### src/rtl/mario_objdma.sv
// Sprite DMA initiator: takes the Z80 bus, copies LENGTH bytes starting at
// SRC_BASE out of CPU work RAM and presents them on the object-RAM write port.
//
// state   | meaning
// --------+--------------------------------------------------------------
// IDLE    | bus released; a start edge sets pending, next cen leaves
// REQ     | BUSRQn asserted, waiting for BUSAKn low on a cen
// READ    | source address and RDn driven; data latched on the next cen
// WRITE   | one-clock CE already issued; advance counter or finish
// RELEASE | BUSRQn released, waiting for the CPU to drop its acknowledge
module mario_objdma #(
  parameter logic [15:0] SRC_BASE = 16'h6900,
  parameter int          LENGTH   = 384
) (
  input  logic        I_CLK_48M,
  input  logic        I_RESETn,
  input  logic        I_CEN_6M,
  input  logic        I_START,
  input  logic        I_BUSAKn,
  input  logic [7:0]  I_SRC_D,
  output logic        O_BUSRQn,
  output logic [15:0] O_SRC_A,
  output logic        O_SRC_RDn,
  output logic [9:0]  O_OBJDMA_A,
  output logic [7:0]  O_OBJDMA_D,
  output logic        O_OBJDMA_CE,
  output logic        O_BUSY
);

  // A counter of 10 bits covers every legal length; anything else is refused.
  if (LENGTH < 1 || LENGTH > 1024) begin : g_bad_length
    $error("mario_objdma: LENGTH must lie in 1..1024");
  end

  localparam logic [9:0] LAST = 10'(LENGTH - 1);

  typedef enum logic [2:0] {
    S_IDLE,
    S_REQ,
    S_READ,
    S_WRITE,
    S_RELEASE
  } state_t;

  state_t      state_q, state_d;
  logic [9:0]  cnt_q, cnt_d;
  logic        pend_q, pend_d;
  logic        start_q;
  logic [9:0]  obj_a_q, obj_a_d;
  logic [7:0]  obj_d_q, obj_d_d;
  logic        ce_q, ce_d;

  // State, counter, edge history and write-port registers.
  always_ff @(posedge I_CLK_48M or negedge I_RESETn) begin
    if (!I_RESETn) begin
      state_q <= S_IDLE;
      cnt_q   <= '0;
      pend_q  <= 1'b0;
      start_q <= 1'b0;
      obj_a_q <= '0;
      obj_d_q <= '0;
      ce_q    <= 1'b0;
    end else begin
      state_q <= state_d;
      cnt_q   <= cnt_d;
      pend_q  <= pend_d;
      start_q <= I_START;
      obj_a_q <= obj_a_d;
      obj_d_q <= obj_d_d;
      ce_q    <= ce_d;
    end
  end

  // Next-state logic; a high BUSAKn during READ/WRITE simply holds everything.
  always_comb begin
    state_d = state_q;
    cnt_d   = cnt_q;
    pend_d  = pend_q;
    obj_a_d = obj_a_q;
    obj_d_d = obj_d_q;
    ce_d    = 1'b0;
    case (state_q)
      S_IDLE: begin
        if (I_START && !start_q) pend_d = 1'b1;
        if (I_CEN_6M && pend_q) begin
          pend_d  = 1'b0;
          state_d = S_REQ;
        end
      end
      S_REQ: begin
        if (I_CEN_6M && !I_BUSAKn) begin
          cnt_d   = '0;
          state_d = S_READ;
        end
      end
      S_READ: begin
        if (I_CEN_6M && !I_BUSAKn) begin
          obj_d_d = I_SRC_D;
          obj_a_d = cnt_q;
          ce_d    = 1'b1;
          state_d = S_WRITE;
        end
      end
      S_WRITE: begin
        if (I_CEN_6M && !I_BUSAKn) begin
          if (cnt_q == LAST) begin
            state_d = S_RELEASE;
          end else begin
            cnt_d   = cnt_q + 10'd1;
            state_d = S_READ;
          end
        end
      end
      S_RELEASE: begin
        if (I_CEN_6M && I_BUSAKn) state_d = S_IDLE;
      end
      default: state_d = S_IDLE;
    endcase
  end

  // Bus-side outputs decode straight from state so reset releases them at once.
  always_comb begin
    O_BUSRQn    = !(state_q == S_REQ || state_q == S_READ || state_q == S_WRITE);
    O_SRC_RDn   = (state_q != S_READ);
    O_SRC_A     = SRC_BASE + {6'd0, cnt_q};
    O_BUSY      = (state_q != S_IDLE) || pend_q;
    O_OBJDMA_A  = obj_a_q;
    O_OBJDMA_D  = obj_d_q;
    O_OBJDMA_CE = ce_q;
  end

endmodule
### config.mk
export PLATFORM = ihp-sg13g2
export DESIGN_NAME = mario_objdma
export DESIGN_NICKNAME = d
export VERILOG_FILES = /design/src/rtl/mario_objdma.sv
export SDC_FILE = /design/constraint.sdc
export NUM_CORES = 1
export LEC_CHECK = 0
export ABC_CLOCK_PERIOD_IN_PS = 1210
export BUFFER_PORTS_ARGS = -buffer_cell sg13g2_buf_2
export CAP_MARGIN = 20
export CORE_MARGIN = 24
export CORE_UTILIZATION = 40
export CTS_CLUSTER_SIZE = 8
export DETAILED_ROUTE_END_ITERATION = 10
export PLACE_DENSITY = 0.67
export REMOVE_ABC_BUFFERS = 1
export SYNTH_ARGS = -nofsm -noshare
export SYNTH_HDL_FRONTEND = slang
export SYNTH_SLANG_ARGS = --single-unit
### constraint.sdc
create_clock -name I_CLK_48M -period 1.21 [get_ports I_CLK_48M]
set_clock_uncertainty 0.2 [all_clocks]
set_input_delay 0.363 -clock I_CLK_48M [delete_from_list [all_inputs] [get_ports I_CLK_48M]]
set_output_delay 0.363 -clock I_CLK_48M [all_outputs]
set_load 0.02 [all_outputs]
==> results of run 1 <==
==> worst reg2reg max path, stage delays in order, from the launching register on <==
cell	delay (ns)
sg13g2_dfrbpq_2	0.20
sg13g2_buf_1	0.07
sg13g2_buf_2	0.07
sg13g2_nand4_1	0.16
sg13g2_nor4_2	0.17
sg13g2_buf_2	0.15
sg13g2_o21ai_1	0.07
sg13g2_o21ai_1	0.05
==> state kept, by name, indices dropped and copies added, names as in the netlist <==
register	count
cnt_q	10
O_OBJDMA_A	10
start_q	1
O_OBJDMA_D	8
state_q	3
pend_q	1
O_OBJDMA_CE	1
==> report_power, final <==
part	switching, uW	internal [uW]
combinational	754	852
sequential	153	2020
clock	283	287
==> cell type report <==
type / count / area, um2 / area share [%]
Sequential cell: 34 / 1680 / 38.2
Timing Repair Buffer: 109 / 1270 / 28.8
Multi-Input combinational cell: 106 / 1200 / 27.3
Clock buffer: 9 / 131 / 2.96
Inverter: 7 / 50.8 / 1.15
Tie cell: 5 / 36.3 / 0.823
Clock inverter: 6 / 32.7 / 0.741
==> final timing paths <==
| path | endpoint | depth (start not counted) |
|---|---|---|
| worst min register to register | O_OBJDMA_A[3] | 2 |
| max in group asynchronous | cnt_q[5] | 3 |
| worst max register to register | cnt_q[0] | 7 |
| min in group asynchronous | pend_q | 1 |
| worst max-delay path | O_BUSY | 4 |
| worst min-delay path | O_OBJDMA_A[3] | 2 |
==> layer usage <==
layer   global-route usage, %  share of wire [%]
Metal5                      0                  0
Metal3                   8.59                 48
Metal2                   12.2                 50
Metal4                      0                2.3
==> kinds of logic (layout without fill, tap and decap cells) <==
logic type	after synthesis	count (layout)	share of synthesized area, %
mux	14	14	8.33
buf+inv	28	131	7.38
other cells	2	5	0.476
flops	34	34	54.6
xor+xnor	1	1	0.476
compound gates	28	28	8.81
simple gates	63	63	19.9
==> synthesized netlist by cell type, drive strengths merged, types with 5 or more instances <==
cell type / count
inv: 7
nand2: 11
dfrbpq: 34
a21oi: 8
nand4: 6
o21ai: 16
nor2: 8
nand3: 7
mux2: 14
and2: 5
buf: 21
==> through the flow <==
| step | utilization [%] | instance area [um2] |
|---|---|---|
| 6_report | 61.0 | 4410 |
| 5_1_grt | 61.0 | 4410 |
| 4_1_cts | 57.8 | 4180 |
| 3_5_place_dp | 51.7 | 3740 |
| 3_3_place_gp | 51.7 | 3740 |
| 2_1_floorplan | - | 2880 |
==> timing repair <==
item,4_1_cts,5_1_grt
resized for setup,34,23
pin swaps,14,11
hold buffers,0,1
endpoints found under the setup margin,18,36
setup buffers,12,6
endpoints found under the hold margin,0,1
==> impl_summary.md, run 1 <==
Status
The flow ran to the end, but the final reports show violations. The checks that failed: setup timing.

Timing
Of the available clock period, the critical path in the final layout requires 108%. Hold is met by 0.0898 ns. Measured against its own limit, the worst slew margin works out to 92.9%. The number of failing hold endpoints at the final stage is 0. The number of max-fanout violations in the final report came to 0. The smallest setup slack after layout is -0.0988 ns. The final critical path time including I/O delays and setup is 1.31 ns. Based on the critical path, the design can be clocked at up to 764 MHz.

Adding up every negative setup slack in the final design gives -0.454 ns. Setup repair after global routing could not meet its margin everywhere. The final setup violation count is 11. The number of max-slew violations in the final report is 0. The worst-margin pin slew is 0.179 ns.

Yosys
The mean post-synth cell area is 17.9 um2. For this run, the number of Yosys warnings is 1. Of the post-synthesis cell area, the dominant cell type holds 54.6%. Of the synthesized area, sequential elements account for 54.6%. The synthesis-stage register bit count is 34.

The synthesized design spends more area on one cell type than any other, namely sg13g2_dfrbpq_1. The synthesized netlist cell count is 170. The cell area after synthesis is 3050 um2. Ranked by total cell area, the synthesized netlist is headed by sg13g2_dfrbpq_1 55%, sg13g2_mux2_1 8.3%, sg13g2_o21ai_1 4.8%. In the synthesized netlist the dominant register cell turns out to be sg13g2_dfrbpq_1. After synthesis, the netlist uses 29 different library cells.

Drt
In the routed layout, each cell is associated on average with a via count of 5.57. The Metal4 layer wire length in the routed design is 150 um. Dividing the detail-routed wire length by the instance count gives 23.6 um. The count of vias placed by the detailed router is 1538. The detailed router put a total of 3260 um of wire on Metal2.

The final antenna-violating net count is 0. After the first detailed-routing iteration, the DRC count stood at 75. The detailed-routed wire length on Metal3 is 3110 um.

The number of detailed-route iterations in the first pass is 4. The number of DRC violations after detailed routing is 0. The total wirelength of the detailed-routed design is 6520 um.

Clock tree
The number of buffers created by CTS is 9. The clock passes through at most 2 buffers. The post-CTS clock slew at the launch and capture registers of the worst setup and hold paths is 0.04 ns.

The H-tree depth is 3. The number of sinks handled by clock tree synthesis is 34. The clock reaches the later pin of the worst-skew pair after 0.23 ns. CTS placed an instance of sg13g2_buf_4 at the clock tree root.

TritonCTS built the clock tree.

Worst setup path
The critical path buffer and inverter count is 2. The critical path in this run is classified as flop to primary output. Traced cell by cell, the critical path runs through buf_8 > nor3_2 > nand2b_1 > buf_2. STA classifies the critical path startpoint as a flop. The worst setup path is captured at a primary output. The largest single stage delay on the critical path is 0.19 ns.

Data on the critical path is required at its endpoint by 0.65 ns. The highest net fanout along the worst path is 4. The critical path startpoint is state_q[1].

The reg-to-reg startpoint is state_q[1]. For flop-to-flop paths, the worst setup slack is -0.05 ns. The data arrival time of the critical path is 0.75 ns.

The category of cells accounting for the largest share of critical-path delay is flip-flops. The standard cell with the maximum stage delay on the critical path is sg13g2_dfrbpq_2.

Flow run
Across the run, the number of max-cap violations was 0.

Power and ir drop
The analysis attributes to cell leakage a power of 0.213 uW. The worst-case IR drop observed on VDD is 10.9 mV. Overall power consumption after layout is estimated at 4350 uW.

In this run the power density over the cells is 986 nW/um2.

Global routing
For this run the aggregate overflow at the end of global routing stands at 0. The via count of the first global-routing pass is 1592. The number of antenna violations at the first check in global routing came to 0. Global routing used 5.11% of the available tracks across all layers. The wire length of the first global-routing pass is 10100 um. The largest net degree at the start of global routing is 9.

Place
The placer's final routability congestion estimate is 0.520. The number of cells in the design after placement is 242. The pre-CTS setup slack is -0.149 ns. Detailed placement ended at an HPWL of 4870 um. Buffers placed on the I/O ports in this run total 45.

Floorplan
51 I/O pins were placed. The core region is 7220 um2. The die covers 18300 um2. The vertical extent of the die is 135 um. The floorplan row count is 22. The die is 135 um wide. Once the floorplan was initialized, standard cells occupied 42.2% of the core.

The well tap count is 0.

Cells and area
The finished layout holds 276 standard cells, fillers aside. The repair_antennas step left the layout with diodes totalling 0. The post-route netlist has 38.0% of its cells at a drive strength greater than 1. The number of fill cells is 374.

The library cell used most frequently in the layout, excluding fill and tap cells, is sg13g2_buf_2. In the final design database the tool counted 285 nets. In the layout the commonest cells are 45 x sg13g2_buf_2, 37 x sg13g2_buf_1, 24 x sg13g2_dfrbpq_1.

Relative to the synthesized area, the layout overhead comes to 44.6%.

Worst hold path
The min-delay analysis places its worst path in the category flop to flop. The startpoint of the worst hold path is O_OBJDMA_A[3].
No activity file was read; power rests on OpenSTA's default activity.
==> run 2, diff against run 1 <==
ABC_CLOCK_PERIOD_IN_PS = 1360   (was 1210)
PLACE_DENSITY = not set   (was 0.67)
clock period = 1.36 ns   (was 1.21 ns; I/O delays follow)
==> impl_summary.md, run 2 (synthesis gave the netlist of run 1 again) <==
Drt
The number of DRC violations after detailed routing is 0. The detailed-routed wire length on Metal3 is 3060 um. The initial detailed-routing violation count is 49. The first detailed-routing pass ran for 4 iterations.

The count of vias placed by the detailed router is 1376. The final antenna-violating net count is 0. The final layout contains routed wiring with a total length of 5970 um. The average detailed-routed wire length per instance is 23.6 um. For this block, wires on Metal2 add up to 2880 um. After detailed routing, the Metal4 layer carries 36 um of wire. The ratio of routed vias to standard cells is 5.44.

Global routing
Global routing used 4.63% of the available tracks. The number of antenna violations at the first check in global routing is 0. Entering global routing, the biggest net connects 9 pins. The via count of the first global-routing pass is 1413. The remaining global-route overflow is 0. The wire length of the first global-routing pass is 9130 um.

Power and ir drop
In this run the power density over the cells is 902 nW/um2. The worst-case IR drop observed on VDD is 5.24 mV. The cell leakage power is 0.231 uW. The total power is 3480 uW.

Worst setup path
The worst setup path is launched from a flop. At the worst endpoint, the required time is 0.75 ns. Data arrives at the worst endpoint at 0.72 ns. The critical path capture point type is a primary output.

The reg2reg setup slack is 0.10 ns. The standard cell with the maximum stage delay on the critical path is sg13g2_dfrbpq_2. The peak per-stage delay on the critical path is 0.22 ns. The reg-to-reg startpoint is cnt_q[2]. The highest net fanout along the worst path is 6. By startpoint and endpoint, the worst setup path is classified as flop to primary output. The endpoint of the worst register-to-register path is cnt_q[8]. Measured in cells, the most critical reg-to-reg path has a length of 4. The critical path goes through nor3_2 > nand2b_1 > buf_2.

Floorplan
The floorplan step defined a die boundary enclosing 18300 um2. The well tap count is 0. The horizontal extent of the die is 135 um. The core area is 7220 um2. The die is 135 um tall.

The floorplan has 22 rows. The number of I/O pins is 51. The starting density of the core is 42.2%.

Timing
The final setup TNS is 0 ns. Measured against its own limit, the worst slew margin works out to 91.3%. The worst-margin pin slew is 0.217 ns. The number of max-slew violations in the final report is 0. The final period utilization is 97.7%. The number of failing hold endpoints at the final stage is 0. After layout, the minimum clock period comes to 1.33 ns. Setup repair after global routing could not meet its margin everywhere.

The number of max-fanout violations in the final report is 0. Static timing analysis puts the maximum clock frequency at 752 MHz. The final setup violation count is 0.

Cells and area
The synthesis-to-layout area growth is 26.5%. The layout has 417 filler cells. In the layout the commonest cells are 50 x sg13g2_buf_2, 29 x sg13g2_dfrbpq_1, 29 x sg13g2_buf_1. Summing all multi-input logic gate instances after layout gives 1160 um2. The number of antenna diodes in the final layout is 0. The sequential cells in the finished layout cover a total of 1670 um2.

For this run, the post-layout net count is 262. Leaving out fill and tap cells, the most frequent cell in the layout is sg13g2_buf_2. The post-route netlist has 30.4% of its cells at a drive strength greater than 1. Once layout is done, the placed cells without fillers occupy 3860 um2.

Clock tree
Buffers inserted to repair hold after CTS numbered 0. For the worst-skew pair, the clock arrives at the later sink with an insertion delay of 0.22 ns. The number of clock buffers added by TritonCTS is 9. The tree is rooted in a sg13g2_buf_4. The clock net in this run drives a total of 34 sinks. The TritonCTS clock tree is done.

CTS built an H-tree with a depth of 3. The post-CTS clock slew at the launch and capture registers of the worst setup and hold paths is 0.04 ns. The clock passes through at most 2 buffers.

Place
Detailed placement finished with a half-perimeter wire length of 4770 um. The placer's final routability congestion estimate is 0.530. The instance area after placement is 3600 um2. The count of port buffers added during placement is 45.

Flow run
The max-cap check violation count is 0.

Worst hold path
The startpoint of the worst hold path is I_START. The worst hold path terminates at start_q. The worst hold path depth is 1.

The path category of the worst min-delay check is input port to flop.

Status
The flow ran to the end, and the final reports show no timing, DRC or antenna violations.
[run 2: cell count changes in the layout (fill, tap and decap cells not counted), moves of 2 or more]
cell,before,now
sg13g2_dfrbpq_1,24,29
sg13g2_buf_1,37,29
sg13g2_nor4_2,3,1
sg13g2_buf_8,22,2
sg13g2_buf_2,45,50
sg13g2_dfrbpq_2,10,5
sg13g2_inv_4,2,0
sg13g2_nor4_1,0,2
[run 2: area by class of cell]
type / count / share of cell area [%]
Inverter: 7 / 1.08
Sequential cell: 34 / 43.4
Tie cell: 5 / 0.941
Timing Repair Buffer: 86 / 20.3
Multi-Input combinational cell: 106 / 30.0
Clock inverter: 6 / 0.847
Clock buffer: 9 / 3.39
[run 2: metal layers]
| metal | global-route usage (%) | part of all wire, % | vias to the layer above |
|---|---|---|---|
| Metal5 | 0 | 0 | - |
| Metal4 | 0 | 0.60 | 0 |
| Metal1 | - | - | 769 |
| Metal3 | 8.49 | 51 | 13 |
| Metal2 | 10.2 | 48 | 594 |
[run 2: worst max-delay path, delay by kind of cell (launching register included)]
family	cells	cell delay [ns]
and+or+nand+nor	2	0.18
DFF	1	0.22
buffers and inverters	1	0.10
[run 2: power breakdown]
part	internal (uW)	switching [uW]	total, uW
Combinational	483	580	1060
Sequential	1790	130	1920
Clock	255	239	494
Total	2530	949	3480
[run 2: worst max path at each step]
stage | cells after the start | start | end | slack (ns)
final | 3 | state_q[1] | O_BUSY | 0.03
after global routing | 4 | state_q[0] | O_BUSRQn | -0.04
after floorplan | 3 | I_CEN_6M | O_OBJDMA_A[0] | -0.44
after global placement | 6 | I_CEN_6M | O_OBJDMA_D[5] | -0.09
after detailed placement | 6 | I_CEN_6M | O_OBJDMA_D[2] | -0.11
after CTS | 3 | state_q[0] | O_BUSY | -0.01
[run 2: metrics by stage]
step           cells  worst slack, ns  hold slack [ns]  utilization [%]
6_report         253           0.0306           0.0749             53.4
5_1_grt          253          -0.0421           0.0468             53.4
4_1_cts          247          -0.0107           0.0654             52.4
3_5_place_dp     232           -0.110           0.0779             49.9
3_3_place_gp     232          -0.0928           0.0720             49.9
2_1_floorplan    152           -0.437           0.0785                -
[run 2: repair_timing]
| action | 4_1_cts | 5_1_grt |
|---|---|---|
| gates resized for setup | 7 | 8 |
| pin swaps | 0 | 3 |
| setup buffers | 0 | 6 |
| setup endpoints to repair | 5 | 11 |
==> run 3, diff against run 2 <==
PLACE_DENSITY = 0.63   (was not set)
==> impl_summary.md, run 3 (synthesis gave the netlist of run 1 again) <==
Worst setup path
The data arrival time of the critical path is 0.73 ns. Of all nets on the critical path, the largest fanout is 6. For this design, the slowest cell found on the critical path is sg13g2_dfrbpq_2. The signal on the critical path passes through nor3_2 > nand2b_1 > buf_2.

The critical path data required time is 0.75 ns. The peak per-stage delay on the critical path is 0.22 ns. The kind of critical path is flop to primary output.

The worst setup path is captured at a primary output. STA classifies the critical path startpoint as a flop.

Timing
For the pin with the worst max-slew slack, the measured transition is 0.236 ns. Based on the critical path, the design can be clocked at up to 750 MHz. The number of max-fanout violations in the final report is 0. The final period utilization is 98.1%.

The number of failing hold endpoints at the final stage is 0. Setup repair after global routing could not meet its margin everywhere. Setup violations remaining at the end of the flow were counted as 0. The worst max-slew margin expressed relative to the limit is 90.6%. The number of max-slew violations in the final report is 0. The final critical path time including I/O delays and setup is 1.33 ns. On the final layout, the worst hold slack is 0.0759 ns.

Global routing
The largest net degree at the start of global routing is 9. The via count of the first global-routing pass came to 1469. The total overflow left after global routing is 0. The first global-routing pass estimated 9800 um of wire. Global routing used 8.04% of the available Metal3 tracks. For this run, global-route usage on Metal4 was measured as 0%. The number of antenna violations at the first check in global routing was 0. After global routing, the most crowded layer is Metal2.

The global routing usage on Metal2 is 12.3%. Across every metal layer, demand over resource in global routing totals 4.96%.

Power and ir drop
The analysis attributes to cell leakage a power of 0.228 uW. The maximum ir drop on the vdd rail is 5.01 mV. Power spread over the standard cell area amounts to 921 nW/um2. After layout, the design draws a total of 3570 uW.

Flow run
The tool flagged a number of max-cap violations equal to 0.

Drt
After detailed routing, the number of vias per cell comes to 5.73. For this run, the detailed router's first-pass iteration total came to 4. For this block, the initial DRC count from the detailed router was 72. The number of DRC violations after detailed routing is 0. Dividing the detail-routed wire length by the instance count gives 25.3 um. The final layout contains routed wiring with a total length of 6420 um.

The final antenna-violating net count is 0. The routed layout has 1455 vias.

Cells and area
The number of nets in the final layout is 263. The synthesis-to-layout area growth is 27.0%. The number of cells in the finished layout apart from fillers is 254. The post-route netlist has 29.9% of its cells at a drive strength greater than 1.

The library cell used most frequently in the layout, excluding fill and tap cells, is sg13g2_buf_2. The antenna cell count is 0. The number of fill cells is 432. The top cell types in the final layout, fill and taps aside, are 49 x sg13g2_buf_2, 31 x sg13g2_buf_1, 30 x sg13g2_dfrbpq_1.

Worst hold path
The path category of the worst min-delay check is input port to flop.

Clock tree
The number of sinks handled by clock tree synthesis is 34. The CTS root buffer is sg13g2_buf_4. The TritonCTS clock tree is done. The H-tree depth is 3. The longest clock path from root to sink contains 2 buffers. At the later pin of the worst-skew pair, clock insertion delay measures 0.23 ns.

The post-CTS clock slew at the launch and capture registers of the worst setup and hold paths is 0.04 ns. The number of buffers created by CTS is 9.

Floorplan
The number of I/O pins is 51. The vertical extent of the die is 135 um. In this run the horizontal extent of the chip is 135 um. The core area is 7220 um2. The floorplan has 22 rows.

Tap insertion was completed with 0 tapcells. The die outline area is 18300 um2. The starting density of the core is 42.2%.

Place
In this run the tool buffered the top-level ports with 45 buffer cells. The number of cells in the design after placement is 229. Detailed placement ended at an HPWL of 5020 um. The placer's final routability congestion estimate is 0.528.

Status
The flow ran to the end, and the final reports show no timing, DRC or antenna violations.
run 3: metrics by stage:
stage | utilization [%] | setup TNS [ns] | instance area, um2 | worst slack [ns]
after floorplan | - | -8.06 | 2880 | -0.437
after global placement | 49.6 | -0.742 | 3580 | -0.0464
after detailed placement | 49.6 | -1.07 | 3580 | -0.0691
after CTS | 52.2 | 0 | 3770 | 0.000676
after global routing | 53.6 | -0.0989 | 3870 | -0.0370
final | 53.6 | 0 | 3870 | 0.0262
run 3: area by class of cell:
class / count / area, um2 / share of cell area, %
tie cells: 5 / 36.3 / 0.937
inverters: 7 / 43.5 / 1.12
flip-flops and latches: 34 / 1670 / 43.2
clock buffers: 9 / 131 / 3.37
repair buffers: 87 / 798 / 20.6
clock inverters: 6 / 32.7 / 0.843
multi-input cells: 106 / 1160 / 29.9
run 3: routing by layer:
metal	part of all wire, %	up-vias	routed length [um]
Metal2	51	656	3240
Metal4	1.8	0	113
Metal3	48	32	3060
Metal1	-	767	-
Metal5	0	-	0
run 3: repair_timing:
item	CTS	global route
cloned	0	0
endpoints found under the setup margin	4	11
setup buffers	1	9
hold buffers	0	0
resized for setup	7	8
pin swaps	1	4
run 3: worst paths after layout:
check | end | slack [ns] | from | cells after the start
worst min register to register | O_OBJDMA_A[5] | 0.08 | O_OBJDMA_A[5] | 2
worst max-delay path | O_BUSY | 0.03 | state_q[1] | 3
worst max register to register | cnt_q[2] | 0.10 | cnt_q[5] | 5
min in group asynchronous | pend_q | 0.22 | I_RESETn | 1
worst min-delay path | start_q | 0.08 | I_START | 1
max in group asynchronous | cnt_q[3] | 0.46 | I_RESETn | 2
run 3: where the power goes:
group	internal (uW)	switching, uW	total, uW
combinational	526	615	1140
clock	255	241	496
sequential	1790	137	1930
run 3: critical path: cells and delay by family, from the launching register on:
kind / cells / cell delay, ns
buffers and inverters: 1 / 0.10
and+or+nand+nor: 2 / 0.18
DFF: 1 / 0.22
